### src/rtl/jk_ctrl_pkg.sv
// Shared definitions for the JK bank controller: op codes, FSM states and
// the per-flop next-state rule used to form the response bit.
package jk_ctrl_pkg;

  // Op codes are the {J,K} pair applied to the addressed flop.
  localparam logic [1:0] OP_HOLD   = 2'b00;
  localparam logic [1:0] OP_RESET  = 2'b01;
  localparam logic [1:0] OP_SET    = 2'b10;
  localparam logic [1:0] OP_TOGGLE = 2'b11;

  typedef enum logic [1:0] {
    ST_IDLE  = 2'b00,
    ST_APPLY = 2'b01,
    ST_RESP  = 2'b10
  } state_t;

  // Q a JK flop will hold after one edge with {J,K} = op.
  // A toggle loads the present Qbar.
  function automatic logic jk_next(input logic [1:0] op, input logic q,
                                   input logic qbar);
    case (op)
      OP_HOLD:  return q;
      OP_RESET: return 1'b0;
      OP_SET:   return 1'b1;
      default:  return qbar;
    endcase
  endfunction

endpackage

### src/rtl/jk_bank.sv
// Bank of N_FF JK flip-flops sharing one clock and an async active-high reset.
module jk_bank #(
  parameter int N_FF = 8
) (
  input  logic            clk,
  input  logic            rst,
  input  logic [N_FF-1:0] i_j,
  input  logic [N_FF-1:0] i_k,
  output logic [N_FF-1:0] o_q,
  output logic [N_FF-1:0] o_qbar
);

  logic [N_FF-1:0] r_q;

  // Characteristic JK equation applied bitwise: Q+ = J&~Q | ~K&Q.
  // NOTE: every flop in the bank is reset; this is flop storage, not a RAM, so
  // clearing it costs nothing and the controller relies on a known-zero bank.
  always_ff @(posedge clk or posedge rst) begin
    if (rst) begin
      // NOTE: sequential state uses <= so all flops sample pre-edge values.
      r_q <= '0;
    end else begin
      r_q <= (i_j & ~r_q) | (~i_k & r_q);
    end
  end

  assign o_q    = r_q;
  assign o_qbar = ~r_q;

endmodule

### src/rtl/jk_bank_ctrl.sv
// Two-requester round-robin controller that owns a JK flop bank. Each accepted
// command drives J/K of one flop for a single cycle, then returns its new Q.
module jk_bank_ctrl
  import jk_ctrl_pkg::*;
#(
  parameter int N_FF  = 8,
  parameter int IDX_W = $clog2(N_FF)
) (
  input  logic             clk,
  input  logic             rst,
  input  logic             req0_valid,
  output logic             req0_ready,
  input  logic [1:0]       req0_op,
  input  logic [IDX_W-1:0] req0_idx,
  input  logic             req1_valid,
  output logic             req1_ready,
  input  logic [1:0]       req1_op,
  input  logic [IDX_W-1:0] req1_idx,
  output logic             rsp_valid,
  output logic             rsp_id,
  output logic             rsp_q,
  output logic             busy,
  output logic [N_FF-1:0]  q_bank
);

  state_t           r_state;
  logic             r_last_grant;
  logic [1:0]       r_op;
  logic [IDX_W-1:0] r_idx;
  logic             r_id;
  logic             r_rsp_valid;
  logic             r_rsp_id;
  logic             r_rsp_q;

  logic             w_any_valid;
  logic             w_grant_id;
  logic [N_FF-1:0]  w_j;
  logic [N_FF-1:0]  w_k;
  logic [N_FF-1:0]  w_q;
  logic [N_FF-1:0]  w_qbar;

  // Round-robin pick: a lone requester wins; on contention the one that did
  // not win last time gets the grant.
  assign w_any_valid = req0_valid | req1_valid;
  assign w_grant_id  = (req0_valid && req1_valid) ? ~r_last_grant : req1_valid;

  // Readies are held low while reset is asserted so no handshake can complete
  // against a controller that is being cleared.
  assign req0_ready = !rst && (r_state == ST_IDLE) && !w_grant_id && req0_valid;
  assign req1_ready = !rst && (r_state == ST_IDLE) &&  w_grant_id && req1_valid;

  // One-hot J/K for the latched flop during APPLY; every other flop holds.
  always_comb begin
    // NOTE: defaults first so no path through this block leaves a latch.
    w_j = '0;
    w_k = '0;
    if (r_state == ST_APPLY) begin
      w_j[r_idx] = r_op[1];
      w_k[r_idx] = r_op[0];
    end
  end

  jk_bank #(.N_FF(N_FF)) u_bank (
    .clk    (clk),
    .rst    (rst),
    .i_j    (w_j),
    .i_k    (w_k),
    .o_q    (w_q),
    .o_qbar (w_qbar)
  );

  // Command FSM: IDLE grants and latches, APPLY pulses J/K and pre-computes
  // the post-edge Q so the response register is exact in RESP.
  always_ff @(posedge clk or posedge rst) begin
    if (rst) begin
      r_state      <= ST_IDLE;
      r_last_grant <= 1'b1;
      r_op         <= OP_HOLD;
      r_idx        <= '0;
      r_id         <= 1'b0;
      r_rsp_valid  <= 1'b0;
      r_rsp_id     <= 1'b0;
      r_rsp_q      <= 1'b0;
    end else begin
      r_rsp_valid <= 1'b0;
      case (r_state)
        ST_IDLE: begin
          if (w_any_valid) begin
            r_state      <= ST_APPLY;
            r_last_grant <= w_grant_id;
            r_id         <= w_grant_id;
            r_op         <= w_grant_id ? req1_op  : req0_op;
            r_idx        <= w_grant_id ? req1_idx : req0_idx;
          end
        end
        ST_APPLY: begin
          r_state     <= ST_RESP;
          r_rsp_valid <= 1'b1;
          r_rsp_id    <= r_id;
          r_rsp_q     <= jk_next(r_op, w_q[r_idx], w_qbar[r_idx]);
        end
        ST_RESP: begin
          r_state <= ST_IDLE;
        end
        default: begin
          r_state <= ST_IDLE;
        end
      endcase
    end
  end

  assign rsp_valid = r_rsp_valid;
  assign rsp_id    = r_rsp_id;
  assign rsp_q     = r_rsp_q;
  assign busy      = (r_state != ST_IDLE);
  assign q_bank    = w_q;

endmodule

### config.mk
export PLATFORM = ihp-sg13g2
export DESIGN_NAME = jk_bank_ctrl
export DESIGN_NICKNAME = d
export VERILOG_FILES = /design/src/rtl/jk_ctrl_pkg.sv /design/src/rtl/jk_bank.sv /design/src/rtl/jk_bank_ctrl.sv
export SDC_FILE = /design/constraint.sdc
export NUM_CORES = 1
export LEC_CHECK = 0
export ABC_AREA = 1
export BUFFER_PORTS_ARGS = -buffer_cell sg13g2_buf_4
export CORE_UTILIZATION = 60
export DETAILED_ROUTE_END_ITERATION = 10
export GPL_ROUTABILITY_DRIVEN = 0
export GPL_TIMING_DRIVEN = 1
export MAX_ROUTING_LAYER = Metal4
export PLACE_DENSITY = 0.86
export SYNTH_ARGS = -nofsm -noshare
export SYNTH_HDL_FRONTEND = slang
export SYNTH_HIERARCHICAL = 1
export SYNTH_SLANG_ARGS = --single-unit
### constraint.sdc
create_clock -name clk -period 1.8 [get_ports clk]
set_clock_uncertainty 0.1 [all_clocks]
set_input_delay 0.36 -clock clk [delete_from_list [all_inputs] [get_ports clk]]
set_output_delay 0.36 -clock clk [all_outputs]
set_load 0.02 [all_outputs]
==> results of run 1 <==
synth_stat cells:
master and number:
dfrbpq_1 20, nand2_1 38, nand4_1 2, nor2b_1 2, nor2_2 9, inv_1 13
a21oi_1 2, buf_16 1, a21o_1 1, nand3_1 9, buf_8 1, o21ai_1 10
inv_16 1, a21oi_2 2, nor2_1 26, nor2b_2 4, inv_4 8, inv_2 10
nor3_1 2, nand2_2 15
per-stage QoR:
stage          worst slack [ns]  utilization (%)  instance area (sq um)
6_report                  0.345             73.6                   2780
2_1_floorplan             0.415                -                   2380
3_5_place_dp              0.345             72.4                   2730
4_1_cts                   0.344             73.6                   2780
5_1_grt                   0.257             73.6                   2780
3_3_place_gp              0.393             72.4                   2730
registers in the layout (all words and copies together) (netlist names):
register	cells
rsp_q	1
r_op	2
r_id	1
r_last_grant	1
rsp_valid	1
u_bank/o_q	8
r_idx	3
r_state	2
rsp_id	1
worst min path at each step:
stage	cells after the start	end	slack, ns	startpoint
6_report	2	r_id$_DFFE_PP0P_	0.20	r_id$_DFFE_PP0P_
5_1_grt	1	r_state[1]$_DFFE_PP0P_	0.22	r_state[1]$_DFFE_PP0P_
4_1_cts	2	r_id$_DFFE_PP0P_	0.20	r_id$_DFFE_PP0P_
3_5_place_dp	1	r_state[1]$_DFFE_PP0P_	0.18	r_state[1]$_DFFE_PP0P_
3_3_place_gp	1	r_state[1]$_DFFE_PP0P_	0.18	r_state[1]$_DFFE_PP0P_
2_1_floorplan	1	r_state[1]$_DFFE_PP0P_	0.17	r_state[1]$_DFFE_PP0P_
cell type report:
cell class / instances / area [sq um] / area share [%]
sequential: 20 / 980 / 35.3
timing repair buffer: 31 / 421 / 15.2
multi-input combinational: 122 / 1070 / 38.4
inverter: 32 / 265 / 9.54
clock buffer: 5 / 45.4 / 1.63
cells by family (layout without fill, tap and decap cells):
family                 Yosys count  count (layout)  share of synthesized area [%]
AOI/OAI and AO/OA               15              15                           6.33
DFF                             20              20                           41.2
and+or+nand+nor                107             107                           38.5
buffers and inverters           34              68                           14.0
metal layers:
metal	part of all wire [%]	global-route usage (%)	vias up
Metal5	0	-	-
Metal4	4.0	0.314	0
Metal3	43	10.9	32
Metal2	53	18.2	522
Metal1	-	-	617
worst max-delay path: stages:
cell	delay (ns)
buf_4	0.06
inv_1	0.05
a21oi_2	0.16
inv_1	0.16
nor2_1	0.08
buf_4	0.12
where the power goes:
group	internal [mW]	switching, mW	total, mW
Clock	0.0553	0.0928	0.148
Combinational	0.378	0.502	0.880
Sequential	0.884	0.146	1.03
Total	1.32	0.740	2.06
==> flow_metrics.env, run 1 <==
export IMPL_outcome="finished clean"
export IMPL_drv_fanout=0
export IMPL_synth_largest_area_cell="dfrbpq_1"
export IMPL_setup_worst_path_end="req1_ready"
export IMPL_cts_tree="done"
export IMPL_cts_root_buf="buf_2"
export IMPL_critPathCaptureType="output pin"
export IMPL_route_metal3_wl_um=1820
export IMPL_htree_levels=2
export IMPL_worstSetupPathType="in2out"
export IMPL_syn_inst=176
export IMPL_start_kind="primary input"
export IMPL_worst_path_max_fanout=8
export IMPL_syn_num_nets=190
export IMPL_power_total_mw=2.06
export IMPL_synthesis_area_sq_um=2380
export IMPL_grt_use_total_pct=9.92
export IMPL_min_period_ns=1.46
export IMPL_viasPerCell=5.58
export IMPL_ios=28
export IMPL_dieWidth_um=98.0
export IMPL_fp_dieH_um=98.0
export IMPL_fmax_ghz=0.687
export IMPL_cp_startpoint="req1_valid"
export IMPL_grt_overflow_total=0
export IMPL_synth_seq_area_share_pct=41.2
export IMPL_worstPathArrival_ns=1.00
export IMPL_stdcell_count=210
export IMPL_worstPathRequired_ns=1.34
export IMPL_grt_pass1_vias=1230
export IMPL_vdd_drop_max_uv=5580
export IMPL_hold_viol=0
export IMPL_drtAntennaViolNets=0
export IMPL_whs_ns=0.197
export IMPL_leakage_nw=83.4
export IMPL_synth_area_per_cell_sq_um=13.5
export IMPL_p_per_area_nw_per_um2=741
export IMPL_ys_ff_latch=20
export IMPL_cts_hold_buffers=0
export IMPL_wire_per_inst_um=20.1
export IMPL_nets=226
export IMPL_final_cell_mix="38 x nand2_1, 27 x buf_4, 26 x nor2_1"
export IMPL_fill_cells=168
export IMPL_r2r_start="r_idx[0]$_DFFE_PP0P_"
export IMPL_routed_wl_um=4230
export IMPL_tns_ns=0
export IMPL_synthTopCellsByArea="dfrbpq_1 41%, nand2_1 12%, nor2_1 7.9%"
export IMPL_hpwl_um=3420
export IMPL_dieArea_sq_um=9600
export IMPL_setup_viol=0
export IMPL_clk_pin_slew_ns=0.05
export IMPL_grt_pass1_wl_um=7330
export IMPL_layout_drive_gt1_share_pct=38.6
export IMPL_maxSlewHeadroom_pct=89.8
export IMPL_drcViolationCount=0
export IMPL_slew_viol_final=0
export IMPL_rows=16
export IMPL_worstSkewPairLatency_ns=0.20
export IMPL_placed_cells=205
export IMPL_portBuffers=27
export IMPL_fin_crit_sh_pct=80.8
export IMPL_cts_setup_buffers=0
export IMPL_cts_buffers=5
export IMPL_reg2reg_depth=9
export IMPL_maxCapViolations=0
export IMPL_hold_class="reg2reg"
export IMPL_n_tap_cell=0
export IMPL_drt_metal2_wl_um=2230
export IMPL_ys_warn_count=4
export IMPL_clock_path_buffers=2
export IMPL_worst_pin_slew_ns=0.257
export IMPL_diodes=0
export IMPL_r2r_end="rsp_q$_DFFE_PP0P_"
export IMPL_clock_sinks=20
export IMPL_ff2ff_setup_slack_ns=0.49
export IMPL_cts_resized=0
export IMPL_start_util_pct=63.1
export IMPL_core_area_sq_um=3770
export IMPL_yosysTopAreaCellShare_pct=41.2
export IMPL_synth_cell_types=20
export IMPL_drt_first_pass_iters=4
export IMPL_area_growth_pct=16.7
export IMPL_detailroute_via_count=1171
export IMPL_grt_max_degree=9
export IMPL_antenna_found_initial=0
export IMPL_rsz0062_at_grt="no"
export IMPL_wl_metal4_um=170
export IMPL_drtIter0Drc=59
export IMPL_mostFrequentLayoutCell="nand2_1"
Power figures use the tool's default switching activity.
==> run 2, diff against run 1 <==
- CORE_UTILIZATION: 60 -> 50
- PLACE_DENSITY: 0.86 -> 0.77
- clock period: 1.8 -> 1.3 ns (I/O delays scaled with it)
==> flow_metrics.env, run 2 (synthesized netlist as in run 1, its figures left out) <==
export IMPL_leakage_nw=116
export IMPL_cp_cell_sequence="inv_1 -> a21oi_2 -> inv_1 -> nor2_1 -> buf_4"
export IMPL_ios=28
export IMPL_crit_family="buffers and inverters"
export IMPL_crit_top_cell="inv_1"
export IMPL_nets=228
export IMPL_mostFrequentLayoutCell="nand2_1"
export IMPL_cts_root_buf="buf_2"
export IMPL_path_buf_inv=3
export IMPL_rows=17
export IMPL_cts_setup_buffers=0
export IMPL_hpwl_um=3260
export IMPL_rsz0062_at_grt="no"
export IMPL_cts_buffers=5
export IMPL_outcome="finished clean"
export IMPL_grt_pass1_wl_um=6940
export IMPL_start_kind="flip-flop"
export IMPL_maxSlewHeadroom_pct=89.1
export IMPL_power_total_mw=2.83
export IMPL_core_area_sq_um=4410
export IMPL_whs_endpoint="r_op[0]$_DFFE_PP0P_"
export IMPL_dieWidth_um=104
export IMPL_critPathCaptureType="output pin"
export IMPL_tns_ns=0
export IMPL_portBuffers=27
export IMPL_dieArea_sq_um=10800
export IMPL_slew_viol_final=0
export IMPL_maxCapViolations=0
export IMPL_post_route_util_pct=63.3
export IMPL_worst_pin_slew_ns=0.274
export IMPL_fin_crit_sh_pct=92.1
export IMPL_hold_viol=0
export IMPL_area_growth_pct=17.4
export IMPL_wire_per_inst_um=19.1
export IMPL_start_util_pct=54.0
export IMPL_worstPathArrival_ns=0.84
export IMPL_drtAntennaViolNets=0
export IMPL_reg2reg_depth=9
export IMPL_worstPathRequired_ns=0.94
export IMPL_hold_depth=3
export IMPL_grt_overflow_total=0
export IMPL_drt_first_pass_iters=4
export IMPL_detailroute_via_count=1110
export IMPL_cts_resized=0
export IMPL_viasPerCell=5.24
export IMPL_cts_tree="done"
export IMPL_largest_register_ffs=8
export IMPL_n_tap_cell=0
export IMPL_drv_fanout=0
export IMPL_cts_hold_buffers=0
export IMPL_diodes=0
export IMPL_final_cell_mix="38 x nand2_1, 27 x buf_4, 26 x nor2_1"
export IMPL_hold_class="in2reg"
export IMPL_whs_ns=0.185
export IMPL_ff2ff_setup_slack_ns=0.16
export IMPL_grt_max_degree=9
export IMPL_clock_path_buffers=2
export IMPL_cp_slowest_cell="dfrbpq_1"
export IMPL_fill_cells=248
export IMPL_grt_pass1_vias=1158
export IMPL_worst_path_max_fanout=8
export IMPL_worstSkewPairLatency_ns=0.19
export IMPL_drtIter0Drc=77
export IMPL_r2r_end="rsp_q$_DFFE_PP0P_"
export IMPL_setup_viol=0
export IMPL_drcViolationCount=0
export IMPL_fmax_ghz=0.835
export IMPL_clock_sinks=20
export IMPL_multiInputGateArea_sq_um=1070
export IMPL_antenna_found_initial=0
export IMPL_fp_dieH_um=104
export IMPL_min_period_ns=1.20
export IMPL_seq_area_sq_um=980
export IMPL_vdd_drop_max_uv=12200
export IMPL_htree_levels=2
export IMPL_critical_path_max_stage_delay_ns=0.19
export IMPL_p_per_area_nw_per_um2=1010
export IMPL_r2r_start="r_idx[0]$_DFFE_PP0P_"
export IMPL_clk_pin_slew_ns=0.05
export IMPL_grt_use_total_pct=8.13
export IMPL_layout_drive_gt1_share_pct=38.7
export IMPL_hp_start="req1_op[0]"
export IMPL_routed_wl_um=4050
export IMPL_worstSetupPathType="reg2out"
==> run 2: cell count changes in the layout (fill, tap and decap cells not counted), sizes merged <==
cell	change
buf	+2
==> run 2: power breakdown <==
group | switching [mW] | internal, mW
clock network | 0.123 | 0.0765
registers | 0.208 | 1.22
logic | 0.667 | 0.532
==> run 2: metrics by stage <==
stage	instance area (sq um)	instances	setup WS [ns]
3_5_place_dp	2750	207	0.138
4_1_cts	2790	212	0.0944
6_report	2790	212	0.102
2_1_floorplan	2380	176	0.115
5_1_grt	2790	212	0.00715
3_3_place_gp	2750	207	0.184
==> run 2: how the worst max path moves through the flow <==
stage / from / to / slack, ns / cells past startpoint
3_5_place_dp: req1_valid / req1_ready / 0.14 / 6
3_3_place_gp: req1_valid / req1_ready / 0.18 / 6
2_1_floorplan: rst / req0_ready / 0.11 / 3
4_1_cts: r_last_grant$_DFFE_PP1P_ / req1_ready / 0.09 / 5
5_1_grt: r_last_grant$_DFFE_PP1P_ / req1_ready / 0.007 / 5
6_report: r_last_grant$_DFFE_PP1P_ / req1_ready / 0.10 / 5
==> run 2: worst register-to-register path: stages, from the launching register on <==
cell      delay [ns]
dfrbpq_1        0.36
buf_1           0.17
nand4_1         0.11
nand2_1         0.06
nor2_2          0.04
nand2_2         0.04
nand2_2         0.04
nand2_2         0.03
nand2_2         0.05
nand2_2         0.03
==> run 2: area by class of cell <==
class                           count  share of cell area, %
Multi-Input combinational cell    122                   38.2
Sequential cell                    20                   35.1
Timing Repair Buffer               33                   15.6
Clock buffer                        5                   1.62
Inverter                           32                   9.48
==> run 2: metal layers <==
metal	GRT usage, %	up-vias	routed length [um]	part of all wire (%)
Metal3	8.85	20	1730	43
Metal4	0.135	0	134	3.3
Metal5	-	-	0	0
Metal2	15.1	469	2190	54
Metal1	-	621	-	-
==> run 3, diff against run 2 <==
- CORE_UTILIZATION: 50 -> 33
- PLACE_DENSITY: 0.77 -> not set
==> flow_metrics.env, run 3 (synthesized netlist as in run 1, its figures left out) <==
export IMPL_cts_hold_buffers=0
export IMPL_vdd_drop_max_uv=9020
export IMPL_whs_endpoint="r_idx[2]$_DFFE_PP0P_"
export IMPL_fin_crit_sh_pct=91.5
export IMPL_core_area_sq_um=7030
export IMPL_critical_path_max_stage_delay_ns=0.19
export IMPL_power_frac_comb_pct=40.6
export IMPL_detailroute_via_count=1040
export IMPL_cts_resized=0
export IMPL_dieWidth_um=120
export IMPL_fp_dieH_um=120
export IMPL_clk_pin_slew_ns=0.05
export IMPL_viasPerCell=4.91
export IMPL_rsz0062_at_grt="no"
export IMPL_area_growth_pct=18.5
export IMPL_routed_wl_um=3810
export IMPL_start_util_pct=33.9
export IMPL_htree_levels=2
export IMPL_multiInputGateArea_sq_um=1070
export IMPL_reg2reg_depth=9
export IMPL_worstSkewPairLatency_ns=0.19
export IMPL_clock_sinks=20
export IMPL_hp_start="req1_idx[2]"
export IMPL_seq_area_sq_um=980
export IMPL_drtIter0Drc=36
export IMPL_largest_register_ffs=8
export IMPL_clkPwrFrac_pct=9.7
export IMPL_post_route_util_pct=40.2
export IMPL_power_total_mw=2.89
export IMPL_diodes=0
export IMPL_critPathCaptureType="output pin"
export IMPL_layout_drive_gt1_share_pct=38.7
export IMPL_grt_pass1_vias=1155
export IMPL_worst_path_max_fanout=8
export IMPL_maxSlewHeadroom_pct=89.1
export IMPL_worstPathArrival_ns=0.83
export IMPL_outcome="finished clean"
export IMPL_cp_slowest_cell="dfrbpq_1"
export IMPL_mostFrequentLayoutCell="nand2_1"
export IMPL_fin_area_sq_um=2820
export IMPL_r2r_end="rsp_q$_DFFE_PP0P_"
export IMPL_ios=28
export IMPL_min_period_ns=1.19
export IMPL_worstPathRequired_ns=0.94
export IMPL_grt_pass1_wl_um=6530
export IMPL_grt_max_degree=9
export IMPL_share_seq_of_total_power_pct=49.7
export IMPL_worst_pin_slew_ns=0.272
export IMPL_power_switching_uw=989
export IMPL_drtAntennaViolNets=0
export IMPL_clock_path_buffers=2
export IMPL_rows=22
export IMPL_drcViolationCount=0
export IMPL_drt_first_pass_iters=4
export IMPL_r2r_start="r_idx[0]$_DFFE_PP0P_"
export IMPL_tns_ns=0
export IMPL_whs_ns=0.176
export IMPL_portBuffers=27
export IMPL_dieArea_sq_um=14400
export IMPL_place_area_sq_um=2750
export IMPL_fmax_ghz=0.841
export IMPL_fill_cells=485
export IMPL_hold_viol=0
export IMPL_grt_overflow_total=0
export IMPL_setup_viol=0
export IMPL_n_tap_cell=0
export IMPL_final_cell_mix="38 x nand2_1, 32 x buf_4, 26 x nor2_1"
export IMPL_grt_use_total_pct=5.77
export IMPL_cp_cell_sequence="inv_1 -> a21oi_2 -> inv_1 -> nor2_1 -> buf_4"
export IMPL_ff2ff_setup_slack_ns=0.18
export IMPL_hold_class="in2reg"
export IMPL_leakage_nw=272
export IMPL_slew_viol_final=0
export IMPL_antenna_found_initial=0
export IMPL_p_int_mw=1.90
export IMPL_p_per_area_nw_per_um2=1020
export IMPL_hpwl_um=3020
export IMPL_p_sw_share_pct=34.2
export IMPL_hold_depth=3
export IMPL_drv_fanout=0
export IMPL_cts_setup_buffers=0
export IMPL_cts_buffers=5
export IMPL_start_kind="flip-flop"
export IMPL_cts_tree="done"
export IMPL_maxCapViolations=0
export IMPL_crit_top_cell="inv_1"
export IMPL_nets=228
export IMPL_worstSetupPathType="reg2out"
export IMPL_cts_root_buf="buf_4"
export IMPL_wire_per_inst_um=18.0
## run 3: worst max-delay path by stage
stage                             startpoint         end  slack [ns]  cells after the start
finish              r_last_grant$_DFFE_PP1P_  req1_ready        0.11                      5
global route        r_last_grant$_DFFE_PP1P_  req1_ready        0.03                      5
CTS                 r_last_grant$_DFFE_PP1P_  req1_ready        0.10                      5
detailed placement                req1_valid  req1_ready        0.15                      6
global placement                  req1_valid  req1_ready        0.18                      6
floorplan                                rst  req0_ready        0.11                      3
## run 3: critical path, delay by kind of cell, from the launching register on
kind / cells / cell delay [ns]
buf+inv: 3 / 0.23
flops: 1 / 0.19
compound gates: 1 / 0.16
simple gates: 1 / 0.07
## run 3: area by class of cell
class	instances	share of cell area [%]
inverter	32	9.39
sequential	20	34.7
multi-input combinational	122	37.8
clock buffer	5	2.57
timing repair buffer	33	15.5
## run 3: metal layers
| layer | up-vias | routed length, um | global-route usage [%] |
|---|---|---|---|
| Metal3 | 4 | 1730 | 6.79 |
| Metal5 | - | 0 | - |
| Metal2 | 411 | 2070 | 10.2 |
| Metal4 | 0 | 17 | 0 |
| Metal1 | 625 | - | - |
## run 3: power by group through the flow
stage / sequential, mW / clock (mW) / combinational (mW)
4_1_cts: 1.44 / 0.293 / 1.20
6_report: 1.44 / 0.282 / 1.17
3_5_place_dp: 1.45 / 0 / 1.19
5_1_grt: 1.47 / 0.321 / 1.32
2_1_floorplan: 1.47 / 0 / 0.847
3_3_place_gp: 1.44 / 0 / 1.19
## run 3: through the flow
step,setup WS [ns],cells
floorplan,0.115,176
global placement,0.177,207
detailed placement,0.154,207
CTS,0.100,212
global route,0.0267,212
finish,0.110,212
